File: src/rtl/sdram_arb_pkg.sv
// Shared codes and types for the SDRAM arbiter.
// Timeout support is selected with SDRAM_ARB_TIMEOUT_EN.
package sdram_arb_pkg;

    localparam logic [1:0] OP_NONE  = 2'b00;
    localparam logic [1:0] OP_READ  = 2'b01;
    localparam logic [1:0] OP_WRITE = 2'b10;

    typedef enum logic [1:0] {
        OWN_IDLE  = 2'b00,
        OWN_CPU   = 2'b01,
        OWN_SPART = 2'b10,
        OWN_AUDIO = 2'b11
    } owner_t;

    typedef enum logic [1:0] {
        ST_IDLE  = 2'b00,
        ST_ISSUE = 2'b01,
        ST_DONE  = 2'b10
    } state_t;

    localparam logic [31:0] TIMEOUT_FILL    = 32'hDEAD_BEEF;
    localparam int unsigned TIMEOUT_CYC_DEF = 1023;

    typedef struct packed {
        owner_t      owner;
        logic        we;
        logic [31:0] addr;
        logic [31:0] wdata;
    } xfer_t;

    // 2'b11 is reserved and behaves like OP_NONE
    function automatic logic op_valid(input logic [1:0] op);
        return (op != OP_NONE) && ((op == OP_READ) || (op == OP_WRITE));
    endfunction

endpackage

File: src/rtl/sdram_arb_prio.sv
// Fixed-priority grant encoder: Audio > CPU > SPART.
module arb_prio
    import sdram_arb_pkg::*;
(
    input  logic   audio_req,
    input  logic   cpu_req,
    input  logic   spart_req,
    input  logic   mask_vld,
    input  owner_t mask_own,
    output owner_t grant
);

    logic a_ok;
    logic c_ok;
    logic s_ok;

    // the requester served last is ignored for one idle cycle
    assign a_ok = audio_req & ~(mask_vld & (mask_own == OWN_AUDIO));
    assign c_ok = cpu_req   & ~(mask_vld & (mask_own == OWN_CPU));
    assign s_ok = spart_req & ~(mask_vld & (mask_own == OWN_SPART));

    always_comb begin
        grant = OWN_IDLE;
        if (a_ok) begin
            grant = OWN_AUDIO;
        end else if (c_ok) begin
            grant = OWN_CPU;
        end else if (s_ok) begin
            grant = OWN_SPART;
        end
    end

endmodule

File: src/rtl/sdram_arb.sv
// Three-way SDRAM arbiter (CPU, SPART, Audio) onto one backend port.
// Define SDRAM_ARB_TIMEOUT_EN to abort stuck ISSUE cycles.
module sdram_arb
  import sdram_arb_pkg::*;
#(
  parameter int unsigned TIMEOUT_CYC = TIMEOUT_CYC_DEF
)
(
  input  logic        clk,
  input  logic        rst_n,

  input  logic [1:0]  mem_op,
  input  logic [31:0] sdram_addr,
  input  logic [31:0] sdram_in,
  output logic [31:0] sdram_out,
  output logic [1:0]  mem_busy,

  input  logic        spart_req,
  input  logic        spart_we,
  input  logic [31:0] spart_addr,
  input  logic [31:0] spart_wdata,
  output logic [31:0] spart_rdata,
  output logic        spart_done,

  input  logic        audio_req,
  input  logic [31:0] audio_addr,
  output logic [31:0] audio_rdata,
  output logic        audio_done,

  output logic        mem_req,
  output logic        mem_we,
  output logic [31:0] mem_a,
  output logic [31:0] mem_wd,
  input  logic [31:0] mem_rd,
  input  logic        mem_ack,

  output logic        arb_err
);

  state_t      state_q;
  state_t      state_d;
  xfer_t       xfer_q;
  owner_t      grant;
  logic        mask_q;
  logic        cpu_req;
  logic        tmo;
  logic        fin;
  logic [31:0] rd_val;

  assign cpu_req = op_valid(mem_op);
  assign fin     = mem_ack | tmo;
  assign rd_val  = mem_ack ? mem_rd : TIMEOUT_FILL;

  arb_prio u_prio (
    .audio_req (audio_req),
    .cpu_req   (cpu_req),
    .spart_req (spart_req),
    .mask_vld  (mask_q),
    .mask_own  (xfer_q.owner),
    .grant     (grant)
  );

  always_ff @(posedge clk or negedge rst_n) begin
    if (!rst_n) begin
      state_q <= ST_IDLE;
    end else begin
      state_q <= state_d;
    end
  end

  always_comb begin
    state_d = state_q;
    unique case (state_q)
      ST_IDLE: begin
        if (grant != OWN_IDLE) begin
          state_d = ST_ISSUE;
        end
      end
      ST_ISSUE: begin
        if (fin) begin
          state_d = ST_DONE;
        end
      end
      ST_DONE: begin
        state_d = ST_IDLE;
      end
      default: begin
        state_d = ST_IDLE;
      end
    endcase
  end

  always_comb begin
    mem_req    = 1'b0;
    mem_we     = 1'b0;
    mem_busy   = OWN_IDLE;
    spart_done = 1'b0;
    audio_done = 1'b0;
    unique case (state_q)
      ST_ISSUE: begin
        mem_req  = 1'b1;
        mem_we   = xfer_q.we;
        mem_busy = xfer_q.owner;
      end
      ST_DONE: begin
        mem_busy   = xfer_q.owner;
        spart_done = (xfer_q.owner == OWN_SPART);
        audio_done = (xfer_q.owner == OWN_AUDIO);
      end
      default: begin
      end
    endcase
  end

  assign mem_a  = xfer_q.addr;
  assign mem_wd = xfer_q.wdata;

  always_ff @(posedge clk or negedge rst_n) begin
    if (!rst_n) begin
      xfer_q <= '0;
      mask_q <= 1'b0;
    end else begin
      mask_q <= (state_q == ST_DONE);
      if (state_q == ST_IDLE) begin
        unique case (grant)
          OWN_AUDIO: xfer_q <= '{owner: OWN_AUDIO, we: 1'b0,
                                 addr: audio_addr, wdata: 32'h0};
          OWN_CPU:   xfer_q <= '{owner: OWN_CPU,
                                 we: (mem_op == OP_WRITE),
                                 addr: sdram_addr, wdata: sdram_in};
          OWN_SPART: xfer_q <= '{owner: OWN_SPART, we: spart_we,
                                 addr: spart_addr, wdata: spart_wdata};
          default: begin
          end
        endcase
      end
    end
  end

  always_ff @(posedge clk or negedge rst_n) begin
    if (!rst_n) begin
      sdram_out   <= 32'h0;
      spart_rdata <= 32'h0;
      audio_rdata <= 32'h0;
    end else if ((state_q == ST_ISSUE) && fin && !xfer_q.we) begin
      unique case (xfer_q.owner)
        OWN_CPU:   sdram_out   <= rd_val;
        OWN_SPART: spart_rdata <= rd_val;
        OWN_AUDIO: audio_rdata <= rd_val;
        default: begin
        end
      endcase
    end
  end

`ifdef SDRAM_ARB_TIMEOUT_EN
  localparam int CNT_W = $clog2(TIMEOUT_CYC + 1);

  logic [CNT_W-1:0] cnt_q;
  logic             err_q;

  always_ff @(posedge clk or negedge rst_n) begin
    if (!rst_n) begin
      cnt_q <= '0;
      err_q <= 1'b0;
    end else begin
      cnt_q <= (state_q == ST_ISSUE) ? cnt_q + 1'b1 : '0;
      if (tmo && !mem_ack) begin
        err_q <= 1'b1;
      end
    end
  end

  assign tmo = (state_q == ST_ISSUE) &&
               (cnt_q == CNT_W'(TIMEOUT_CYC - 1));
  assign arb_err = err_q;
`else
  assign tmo     = 1'b0;
  assign arb_err = 1'b0;
`endif

endmodule
File: config.mk
export PLATFORM = ihp-sg13g2
export DESIGN_NAME = sdram_arb
export DESIGN_NICKNAME = d
export VERILOG_FILES = /design/src/rtl/sdram_arb_pkg.sv /design/src/rtl/sdram_arb_prio.sv /design/src/rtl/sdram_arb.sv
export SDC_FILE = /design/constraint.sdc
export NUM_CORES = 1
export LEC_CHECK = 0
export ABC_AREA = 0
export BUFFER_PORTS_ARGS = -buffer_cell sg13g2_buf_1
export CAP_MARGIN = 25
export CELL_PAD_IN_SITES_DETAIL_PLACEMENT = 1
export CELL_PAD_IN_SITES_GLOBAL_PLACEMENT = 2
export CORE_MARGIN = 17
export CORE_UTILIZATION = 27
export DETAILED_ROUTE_END_ITERATION = 6
export PLACE_DENSITY_LB_ADDON = 0.1
export SLEW_MARGIN = 25
export SYNTH_ARGS = -nofsm -noshare
export SYNTH_HDL_FRONTEND = slang
export SYNTH_SLANG_ARGS = --single-unit
File: constraint.sdc
create_clock -name clk -period 1.1 [get_ports clk]
set_input_delay 0.275 -clock clk [delete_from_list [all_inputs] [get_ports clk]]
set_output_delay 0.275 -clock clk [all_outputs]
set_load 0.005 [all_outputs]
==> impl_metrics.env, run 1 <==
export IMPL_min_period_over_period_pct=113.8
export IMPL_syn_avg_cell_area_um2=17.37
export IMPL_hold_worst_slack_ps=122.0
export IMPL_clock_fmax_mhz=799.0
export IMPL_synthesis_area_um2=13690
export IMPL_syn_inst=788
export IMPL_critPathBufInv=1
export IMPL_remaining_drc_errors=0
export IMPL_synth_main_ff_cell="dfrbpq_1"
export IMPL_area_growth_pct=55.17
export IMPL_hold_viol=0
export IMPL_critical_path_top_delay_family="simple AND/OR/NAND/NOR gates"
export IMPL_path_cells="nor2b_2 > or2_1 > and2_1 > buf_2"
export IMPL_ios=367
export IMPL_ys_top_cells_by_count="dfrbpq_1, o21ai_1, nand2_1"
export IMPL_metal2Wirelength_um=22460
export IMPL_yosysWarnings=1
export IMPL_top_layer="Metal4"
export IMPL_chipWidth_um=259.2
export IMPL_stdcell_area_um2=21240
export IMPL_rsz0062_at_grt="true"
export IMPL_fin_util_pct=42.41
export IMPL_drv_fanout=1
export IMPL_slew_viol_final=0
export IMPL_n_antenna_cell=0
export IMPL_combPwrFrac_pct=30.6
export IMPL_synth_seq_cells=166
export IMPL_nFillCells=3411
export IMPL_netlist_area_leader_share_pct=59.41
export IMPL_p_per_area_nw_per_um2=1333
export IMPL_grt_overflow=0
export IMPL_gp_congestion=0.5934
export IMPL_finClkSkew_ps=13.98
export IMPL_yosysMostFrequentCell="dfrbpq_1"
export IMPL_cts_buffers=49
export IMPL_slew_limit_headroom_pct=90.44
export IMPL_tap_cells=0
export IMPL_max_stage_delay_ps=200
export IMPL_crit_start="state_q[1]$_DFFE_PN0P_"
export IMPL_clkTransAtPathRegs_ps=30
export IMPL_startpoint_type="flop"
export IMPL_grt_pass1_vias=8109
export IMPL_vias_per_cell=5.630
export IMPL_critPathKind="flop to output pin"
export IMPL_wl_per_cell_um=34.04
export IMPL_num_rows=59
export IMPL_wl_um=43640
export IMPL_vias=7218
export IMPL_coreArea_um2=50100
export IMPL_power_frac_seq_pct=46.7
export IMPL_path_max_fanout=4
export IMPL_die_h_um=259.2
export IMPL_grt_max_degree=17
export IMPL_p_switching_w=0.007084
export IMPL_grt_pass1_wl_um=62220
export IMPL_grtUsageTotal_pct=8.260
export IMPL_regArea_um2=8141
export IMPL_initial_utilization_pct=27.33
export IMPL_sw_frac_of_total_pct=25.01
export IMPL_synth_cell_type_count=24
export IMPL_worstSkewPairLatency_ps=370
export IMPL_antenna_left=0
export IMPL_wl_metal3_um=21020
export IMPL_p_leak_nw=1890
export IMPL_fin_crit_ps=1252
export IMPL_violations="fanout limit, setup timing"
export IMPL_outcome="finished, violations left"
export IMPL_max_cap_violations=0
export IMPL_io_buffers=365
export IMPL_drtPass1Iterations=4
export IMPL_clock_path_buffers=3
export IMPL_wl_metal4_um=152
export IMPL_p_int_w=0.02124
export IMPL_die_area_um2=67180
export IMPL_layout_drive_gt1_share_pct=20.90
export IMPL_multiInputGateArea_um2=4355
export IMPL_worst_ir_drop_vdd_v=0.02008
export IMPL_postPlaceCellArea_um2=17250
export IMPL_drtIter0Drc=224
export IMPL_tritoncts="built"
export IMPL_finalWorstSetupSlack_ps=-151.6
export IMPL_yosysTopAreaCell="dfrbpq_1"
export IMPL_cts_htree_levels=5
export IMPL_seq_area_frac_synth_pct=59.41
export IMPL_clock_sinks=166
export IMPL_arrival_ps=980
export IMPL_hold_class="input port to flop"
export IMPL_ys_top_cells_by_area="dfrbpq_1, o21ai_1, nand2_1"
export IMPL_p_clk_share_pct=22.7
export IMPL_antenna_found_initial=0
export IMPL_nets=1478
export IMPL_min_from="sdram_in[4]"
export IMPL_tightest_slew_ps=239.8
export IMPL_root_buffer="buf_8"
export IMPL_slowest_stage="dfrbpq_2"
export IMPL_reg2reg_from="state_q[1]$_DFFE_PN0P_"
export IMPL_synthesis_nets=988
export IMPL_worst_endpoint_required_ps=820
export IMPL_setup_viol=169
export IMPL_dp_hpwl_um=35190
export IMPL_worstSetupEndpointType="output pin"
[repair_timing]
item                                   4_1_cts  5_1_grt
endpoints found under the hold margin        0        0
hold buffers                                 0        0
setup buffers                               27       14
pin swaps                                   64       69
setup endpoints to repair                  134      166
resized for setup                          122      130
gates cloned                                 0        0
[cell families after synthesis]
logic type / after synthesis / share of synthesized area (%)
compound gates: 268 / 20.02
xor+xnor: 1 / 0.1060
buf+inv: 167 / 10.21
flops: 166 / 59.41
other cells: 1 / 0.05302
simple gates: 185 / 10.21
[power by group through the flow]
stage                     clock network [W]  logic [W]  registers [W]
after CTS                           0.00655    0.00793         0.0132
after detailed placement                  0    0.00632         0.0132
after global placement                    0    0.00623         0.0132
after floorplan                           0    0.00331         0.0129
after global routing                0.00685    0.00952         0.0135
final                               0.00642    0.00868         0.0132
[per-stage QoR]
stage	instances	total power, W	setup TNS, ps	setup WS [ps]
floorplan	788	0.01621	-398.4	-6.778
global placement	1191	0.01945	-30070	-295.5
detailed placement	1193	0.01956	-32610	-407.8
CTS	1272	0.02770	-6715	-155.7
global route	1282	0.02988	-23670	-203.7
finish	1282	0.02833	-14930	-151.6
[per-layer routing]
metal,GRT usage [%],vias to the layer above
Metal2,18.87,3401
Metal4,0,0
Metal5,0,-
Metal1,-,3789
Metal3,14.55,28
[worst paths after layout]
kind                                                    end  slack, ps  cells past startpoint
min in group asynchronous              mem_a[0]$_DFFE_PN0P_        230                      2
worst max-delay path                            mem_busy[1]       -150                      4
max in group asynchronous         sdram_out[27]$_DFFE_PN0P_        560                      4
worst max register to register  spart_rdata[14]$_DFFE_PN0P_       -140                      7
worst min register to register   spart_rdata[8]$_DFFE_PN0P_        280                      2
worst min-delay path                  mem_wd[4]$_DFFE_PN0P_        120                      3
[worst register-to-register path, stage delays in order, from the launching register on]
cell	delay (ps)
dfrbpq_2	190
buf_1	70
buf_2	70
nand3b_1	170
or4_1	320
buf_8	140
buf_8	90
o21ai_1	80
[layout by cell type (no fill, tap or decap), types with 2 or more instances in the layout]
| master | instances |
|---|---|
| and3_1 | 2 |
| nor2b_2 | 2 |
| a221oi_1 | 32 |
| buf_1 | 411 |
| buf_8 | 95 |
| nand2_2 | 48 |
| a22oi_1 | 68 |
| o21ai_1 | 163 |
| or2_1 | 2 |
| dfrbpq_2 | 5 |
| and2_1 | 3 |
| dfrbpq_1 | 161 |
| buf_16 | 60 |
| and2_2 | 2 |
| buf_2 | 36 |
| buf_4 | 15 |
| nor2_1 | 25 |
| nand3b_1 | 2 |
| nand2_1 | 94 |
| inv_1 | 43 |
| a21o_1 | 3 |
[sequential cells by signal (all words and copies together), names as in the netlist]
register	count
state_q	2
mem_wd	32
sdram_out	32
audio_rdata	32
xfer_q	3
mask_q	1
mem_a	32
spart_rdata	32
[area by class of cell]
| cell class | count | area share [%] |
|---|---|---|
| inverters | 38 | 1.033 |
| flip-flops and latches | 166 | 38.32 |
| clock buffers | 49 | 7.080 |
| clock inverters | 6 | 0.1537 |
| multi-input cells | 454 | 20.50 |
| repair buffers | 568 | 32.88 |
| tie cells | 1 | 0.03416 |
(Power assumes the default switching activity.)
==> run 2, diff against run 1 <==
- PLACE_DENSITY_LB_ADDON: 0.1 -> 0.15
- REMOVE_ABC_BUFFERS: default -> 1
==> run 2 against run 1 <==
  * The flow still finishes with violations (fanout limit, setup timing)
  * Cell area down 0.44%
  * Die area is the same
  * Core utilization fell by 0.19 points
  * Critical path depth grew 2
  * First-iteration DRC count grew 15%
  * Power down 0.25%
  * Register-to-register slack worse by 20 ps
  * Via count rose by 0.33%
  * Largest cell class unchanged
  * Highest routed layer unchanged
==> impl_metrics.env, run 2 (synthesis gave the netlist of run 1 again) <==
export IMPL_cts_buffers=49
export IMPL_setup_viol=80
export IMPL_max_cap_violations=0
export IMPL_nets=1498
export IMPL_critPathBufInv=3
export IMPL_slowest_stage="dfrbpq_1"
export IMPL_io_buffers=365
export IMPL_stdcell_area_um2=21150
export IMPL_postPlaceCellArea_um2=17460
export IMPL_n_antenna_cell=0
export IMPL_grt_overflow=0
export IMPL_worst_ir_drop_vdd_v=0.01167
export IMPL_vias_per_cell=5.562
export IMPL_clock_path_buffers=3
export IMPL_grtUsageTotal_pct=8.075
export IMPL_die_area_um2=67180
export IMPL_cts_htree_levels=5
export IMPL_min_from="sdram_in[26]"
export IMPL_r2r_end="mem_a[18]$_DFFE_PN0P_"
export IMPL_root_buffer="buf_8"
export IMPL_layout_drive_gt1_share_pct=20.28
export IMPL_startpoint_type="flop"
export IMPL_wl_per_cell_um=33.02
export IMPL_remaining_drc_errors=0
export IMPL_reg2reg_depth=9
export IMPL_worstSetupEndpointType="output pin"
export IMPL_total_power_w=0.02826
export IMPL_rsz0062_at_grt="true"
export IMPL_holdPathEnd="mem_wd[26]$_DFFE_PN0P_"
export IMPL_drtIter0Drc=258
export IMPL_clkTransAtPathRegs_ps=30
export IMPL_p_per_area_nw_per_um2=1336
export IMPL_hold_worst_slack_ps=115.5
export IMPL_clock_sinks=166
export IMPL_tritoncts="built"
export IMPL_dp_hpwl_um=34720
export IMPL_finalWorstSetupSlack_ps=-174.4
export IMPL_drv_fanout=1
export IMPL_path_max_fanout=2
export IMPL_finClkSkew_ps=19.17
export IMPL_hold_depth=3
export IMPL_nFillCells=3415
export IMPL_r2r_slack_ps=-160
export IMPL_drtPass1Iterations=4
export IMPL_hold_viol=0
export IMPL_worstSkewPairLatency_ps=380
export IMPL_arrival_ps=1000
export IMPL_area_growth_pct=54.48
export IMPL_dp_slack_ps=-328.2
export IMPL_tightest_slew_ps=271.7
export IMPL_gp_congestion=0.6182
export IMPL_final_cell_mix="buf_1, o21ai_1, dfrbpq_1, nand2_1, buf_8"
export IMPL_hold_class="input port to flop"
export IMPL_grt_max_degree=17
export IMPL_final_common_cell="buf_1"
export IMPL_chipWidth_um=259.2
export IMPL_vias=7242
export IMPL_antenna_found_initial=0
export IMPL_initial_utilization_pct=27.33
export IMPL_die_h_um=259.2
export IMPL_grt_pass1_wl_um=61230
export IMPL_outcome="finished, violations left"
export IMPL_max_stage_delay_ps=170
export IMPL_grt_pass1_vias=8273
export IMPL_clock_fmax_mhz=784.7
export IMPL_ios=367
export IMPL_worst_endpoint_required_ps=820
export IMPL_antenna_left=0
export IMPL_violations="fanout limit, setup timing"
export IMPL_p_leak_nw=1889
export IMPL_reg2reg_from="xfer_q[66]$_DFFE_PN0P_"
export IMPL_num_rows=59
export IMPL_slew_limit_headroom_pct=89.16
export IMPL_slew_viol_final=0
export IMPL_critical_path_top_delay_family="simple AND/OR/NAND/NOR gates"
export IMPL_ctsHoldBuffers=0
export IMPL_min_period_over_period_pct=115.9
export IMPL_coreArea_um2=50100
export IMPL_critPathMostFrequentCell="buf_2"
export IMPL_fin_crit_ps=1274
export IMPL_critPathKind="flop to output pin"
export IMPL_wl_um=42990
export IMPL_tap_cells=0
export IMPL_path_cells="buf_2 > buf_2 > nor2b_2 > or2_1 > and2_1 > buf_2"
[run 2: worst max path at each step]
| stage | from | to | slack, ps | cells past startpoint |
|---|---|---|---|---|
| 2_1_floorplan | state_q[0]$_DFFE_PN0P_ | mem_a[0]$_DFFE_PN0P_ | -910 | 3 |
| 3_3_place_gp | mem_op[0] | mem_wd[14]$_DFFE_PN0P_ | -280 | 8 |
| 3_5_place_dp | mem_op[0] | mem_wd[14]$_DFFE_PN0P_ | -330 | 8 |
| 4_1_cts | state_q[1]$_DFFE_PN0P_ | mem_busy[0] | -210 | 5 |
| 5_1_grt | xfer_q[66]$_DFFE_PN0P_ | mem_a[18]$_DFFE_PN0P_ | -260 | 9 |
| 6_report | state_q[1]$_DFFE_PN0P_ | mem_busy[1] | -170 | 6 |
[run 2: area by class of cell]
cell class	count	area (µm²)	share of cell area [%]
clock buffer	49	1504	7.112
sequential	166	8138	38.47
multi-input combinational	454	4335	20.49
clock inverter	6	32.66	0.1544
tie	1	7.258	0.03431
timing repair buffer	588	6926	32.74
inverter	38	208.7	0.9865
[run 2: worst register-to-register path: cells and delay by family (launching register included)]
family / cells / stage delay, ps
AO/OA/AOI/OAI: 4 / 550
buffers and inverters: 4 / 330
flip-flops: 1 / 200
AND/OR/NAND/NOR: 1 / 60
[run 2: through the flow]
| step | cells | TNS, ps | utilization, % |
|---|---|---|---|
| floorplan | 659 | -111200 | - |
| global placement | 1211 | -23570 | 34.84 |
| detailed placement | 1211 | -28130 | 34.84 |
| CTS | 1284 | -8571 | 38.94 |
| global route | 1302 | -16040 | 42.22 |
| finish | 1302 | -7977 | 42.22 |
[run 2: per-layer routing]
layer	global-route usage, %	up-vias	wire, µm
Metal4	0	0	75
Metal1	-	3843	-
Metal2	16.85	3374	20520
Metal3	15.49	25	22390
Metal5	0	-	0
[run 2: repair_timing]
item,4_1_cts,5_1_grt
cloned,0,0
resized for setup,55,157
setup buffers,20,19
setup endpoints to repair,145,153
pin swaps,30,58
[run 2: where the power goes]
group | switching [W] | total, W | internal (W)
Clock | 0.00209 | 0.00642 | 0.00433
Sequential | 0.00104 | 0.0132 | 0.0121
Combinational | 0.00396 | 0.00866 | 0.00470
==> run 3, diff against run 2 <==
- GPL_TIMING_DRIVEN: default -> 0
==> run 3 against run 2 <==
  * The flow still finishes with violations (fanout limit, setup timing)
  * Largest cell class is now buffers
  * Non-clock buffer count up 5
  * Die area did not move
  * Core utilization up 2.8 points
  * Critical path depth is 5 higher
  * First-iteration DRC count is 3.9% higher
  * Cell area grew 6.7%
==> impl_metrics.env, run 3 (synthesis gave the netlist of run 1 again) <==
export IMPL_dp_slack_ps=-1037
export IMPL_hold_class="input port to flop"
export IMPL_io_buffers=365
export IMPL_nets=1503
export IMPL_startpoint_type="flop"
export IMPL_drv_fanout=1
export IMPL_final_common_cell="buf_1"
export IMPL_clkTransAtPathRegs_ps=30
export IMPL_fin_crit_ps=1338
export IMPL_layout_drive_gt1_share_pct=20.50
export IMPL_antenna_found_initial=0
export IMPL_critPathKind="flop to flop"
export IMPL_drtPass1Iterations=4
export IMPL_ios=367
export IMPL_clock_sinks=166
export IMPL_tap_cells=0
export IMPL_slew_viol_final=0
export IMPL_slew_limit_headroom_pct=89.81
export IMPL_vias_per_cell=5.712
export IMPL_gp_congestion=0.6120
export IMPL_p_switching_w=0.007449
export IMPL_grt_pass1_vias=8487
export IMPL_wl_metal3_um=23750
export IMPL_remaining_drc_errors=0
export IMPL_grt_overflow=0
export IMPL_p_per_area_nw_per_um2=1303
export IMPL_n_antenna_cell=0
export IMPL_instances_no_fill=1307
export IMPL_violations="fanout limit, setup timing"
export IMPL_wl_metal4_um=513
export IMPL_area_growth_pct=64.83
export IMPL_sw_frac_of_total_pct=25.33
export IMPL_dp_hpwl_um=36160
export IMPL_worst_ir_drop_vdd_v=0.02403
export IMPL_final_cell_mix="buf_1, o21ai_1, dfrbpq_1, buf_16, nand2_1"
export IMPL_initial_utilization_pct=27.33
export IMPL_metal2Wirelength_um=22380
export IMPL_drtIter0Drc=268
export IMPL_antenna_left=0
export IMPL_worstSkewPairLatency_ps=370
export IMPL_die_area_um2=67180
export IMPL_clock_path_buffers=3
export IMPL_combPwrFrac_pct=33.4
export IMPL_vias=7466
export IMPL_wl_um=46640
export IMPL_grt_max_degree=17
export IMPL_wl_per_cell_um=35.69
export IMPL_arrival_ps=1580
export IMPL_p_leak_nw=1846
export IMPL_grtUsageTotal_pct=8.925
export IMPL_p_int_w=0.02195
export IMPL_worstSetupEndpointType="flop"
export IMPL_path_max_fanout=7
export IMPL_cts_buffers=49
export IMPL_worst_endpoint_required_ps=1340
export IMPL_clock_fmax_mhz=747.2
export IMPL_p_clk_share_pct=22.0
export IMPL_tightest_slew_ps=255.6
export IMPL_finalWorstSetupSlack_ps=-238.3
export IMPL_ctsHoldBuffers=0
export IMPL_chipWidth_um=259.2
export IMPL_grt_pass1_wl_um=66510
export IMPL_top_layer="Metal5"
export IMPL_rsz0062_at_grt="true"
export IMPL_hold_viol=0
export IMPL_setup_viol=169
export IMPL_tns_ps=-24490
export IMPL_cts_htree_levels=5
export IMPL_tritoncts="built"
export IMPL_finClkSkew_ps=7.601
export IMPL_dpl_cell_count=1150
export IMPL_outcome="finished, violations left"
export IMPL_num_rows=59
export IMPL_max_cap_violations=0
export IMPL_coreArea_um2=50100
export IMPL_power_frac_seq_pct=44.7
export IMPL_min_period_over_period_pct=121.7
export IMPL_root_buffer="buf_8"
export IMPL_die_h_um=259.2
run 3: worst paths after layout:
| check | from | endpoint | slack [ps] | cells past startpoint |
|---|---|---|---|---|
| worst max-delay path | xfer_q[65]$_DFFE_PN0P_ | mem_a[12]$_DFFE_PN0P_ | -240 | 11 |
| worst min-delay path | sdram_in[30] | mem_wd[30]$_DFFE_PN0P_ | 110 | 3 |
| worst max register to register | xfer_q[65]$_DFFE_PN0P_ | mem_a[12]$_DFFE_PN0P_ | -240 | 11 |
| worst min register to register | spart_rdata[30]$_DFFE_PN0P_ | spart_rdata[30]$_DFFE_PN0P_ | 280 | 2 |
| max in group asynchronous | rst_n | mem_a[25]$_DFFE_PN0P_ | 130 | 4 |
| min in group asynchronous | rst_n | mem_a[8]$_DFFE_PN0P_ | 370 | 2 |
run 3: critical path, cell delays in order (launching register included):
cell,delay (ps)
dfrbpq_2,210
buf_1,90
inv_2,40
o21ai_1,170
and2_2,190
buf_8,100
buf_8,80
buf_16,70
buf_16,70
buf_1,60
a221oi_1,70
a22oi_1,80
run 3: power by group through the flow:
stage	Sequential (W)	Combinational [W]	Clock, W
floorplan	0.0130	0.00229	0
global placement	0.0128	0.00516	0
detailed placement	0.0131	0.00587	0
CTS	0.0131	0.00923	0.00655
global route	0.0134	0.0107	0.00684
finish	0.0131	0.00981	0.00646
run 3: cell type report:
cell class / instances / area [µm²]
Fill cell: 3300 / 27530
Timing Repair Buffer: 593 / 8299
Sequential cell: 166 / 8141
Multi-Input combinational cell: 454 / 4375
Clock buffer: 49 / 1504
Inverter: 38 / 208.7
Clock inverter: 6 / 32.66
Tie cell: 1 / 7.258
run 3: routing by layer:
| metal | up-vias | track usage [%] |
|---|---|---|
| Metal5 | - | 0 |
| Metal3 | 53 | 16.42 |
| Metal1 | 3862 | - |
| Metal4 | 2 | 0 |
| Metal2 | 3549 | 19.51 |
run 3: timing repair:
action | CTS | global route
setup buffers | 107 | 42
gates resized for setup | 394 | 125
setup endpoints to repair | 170 | 171
pin swaps | 79 | 109
run 3: metrics by stage:
step           area [µm²]  total power, W  utilization, %  hold slack [ps]
6_report            22570         0.02940           45.05            111.4
5_1_grt             22570         0.03093           45.05            95.40
4_1_cts             21600         0.02888           43.12            87.44
3_5_place_dp        16060         0.01897           32.07            273.9
3_3_place_gp        15150         0.01800           30.24            269.0
2_1_floorplan       12500         0.01530               -            270.2
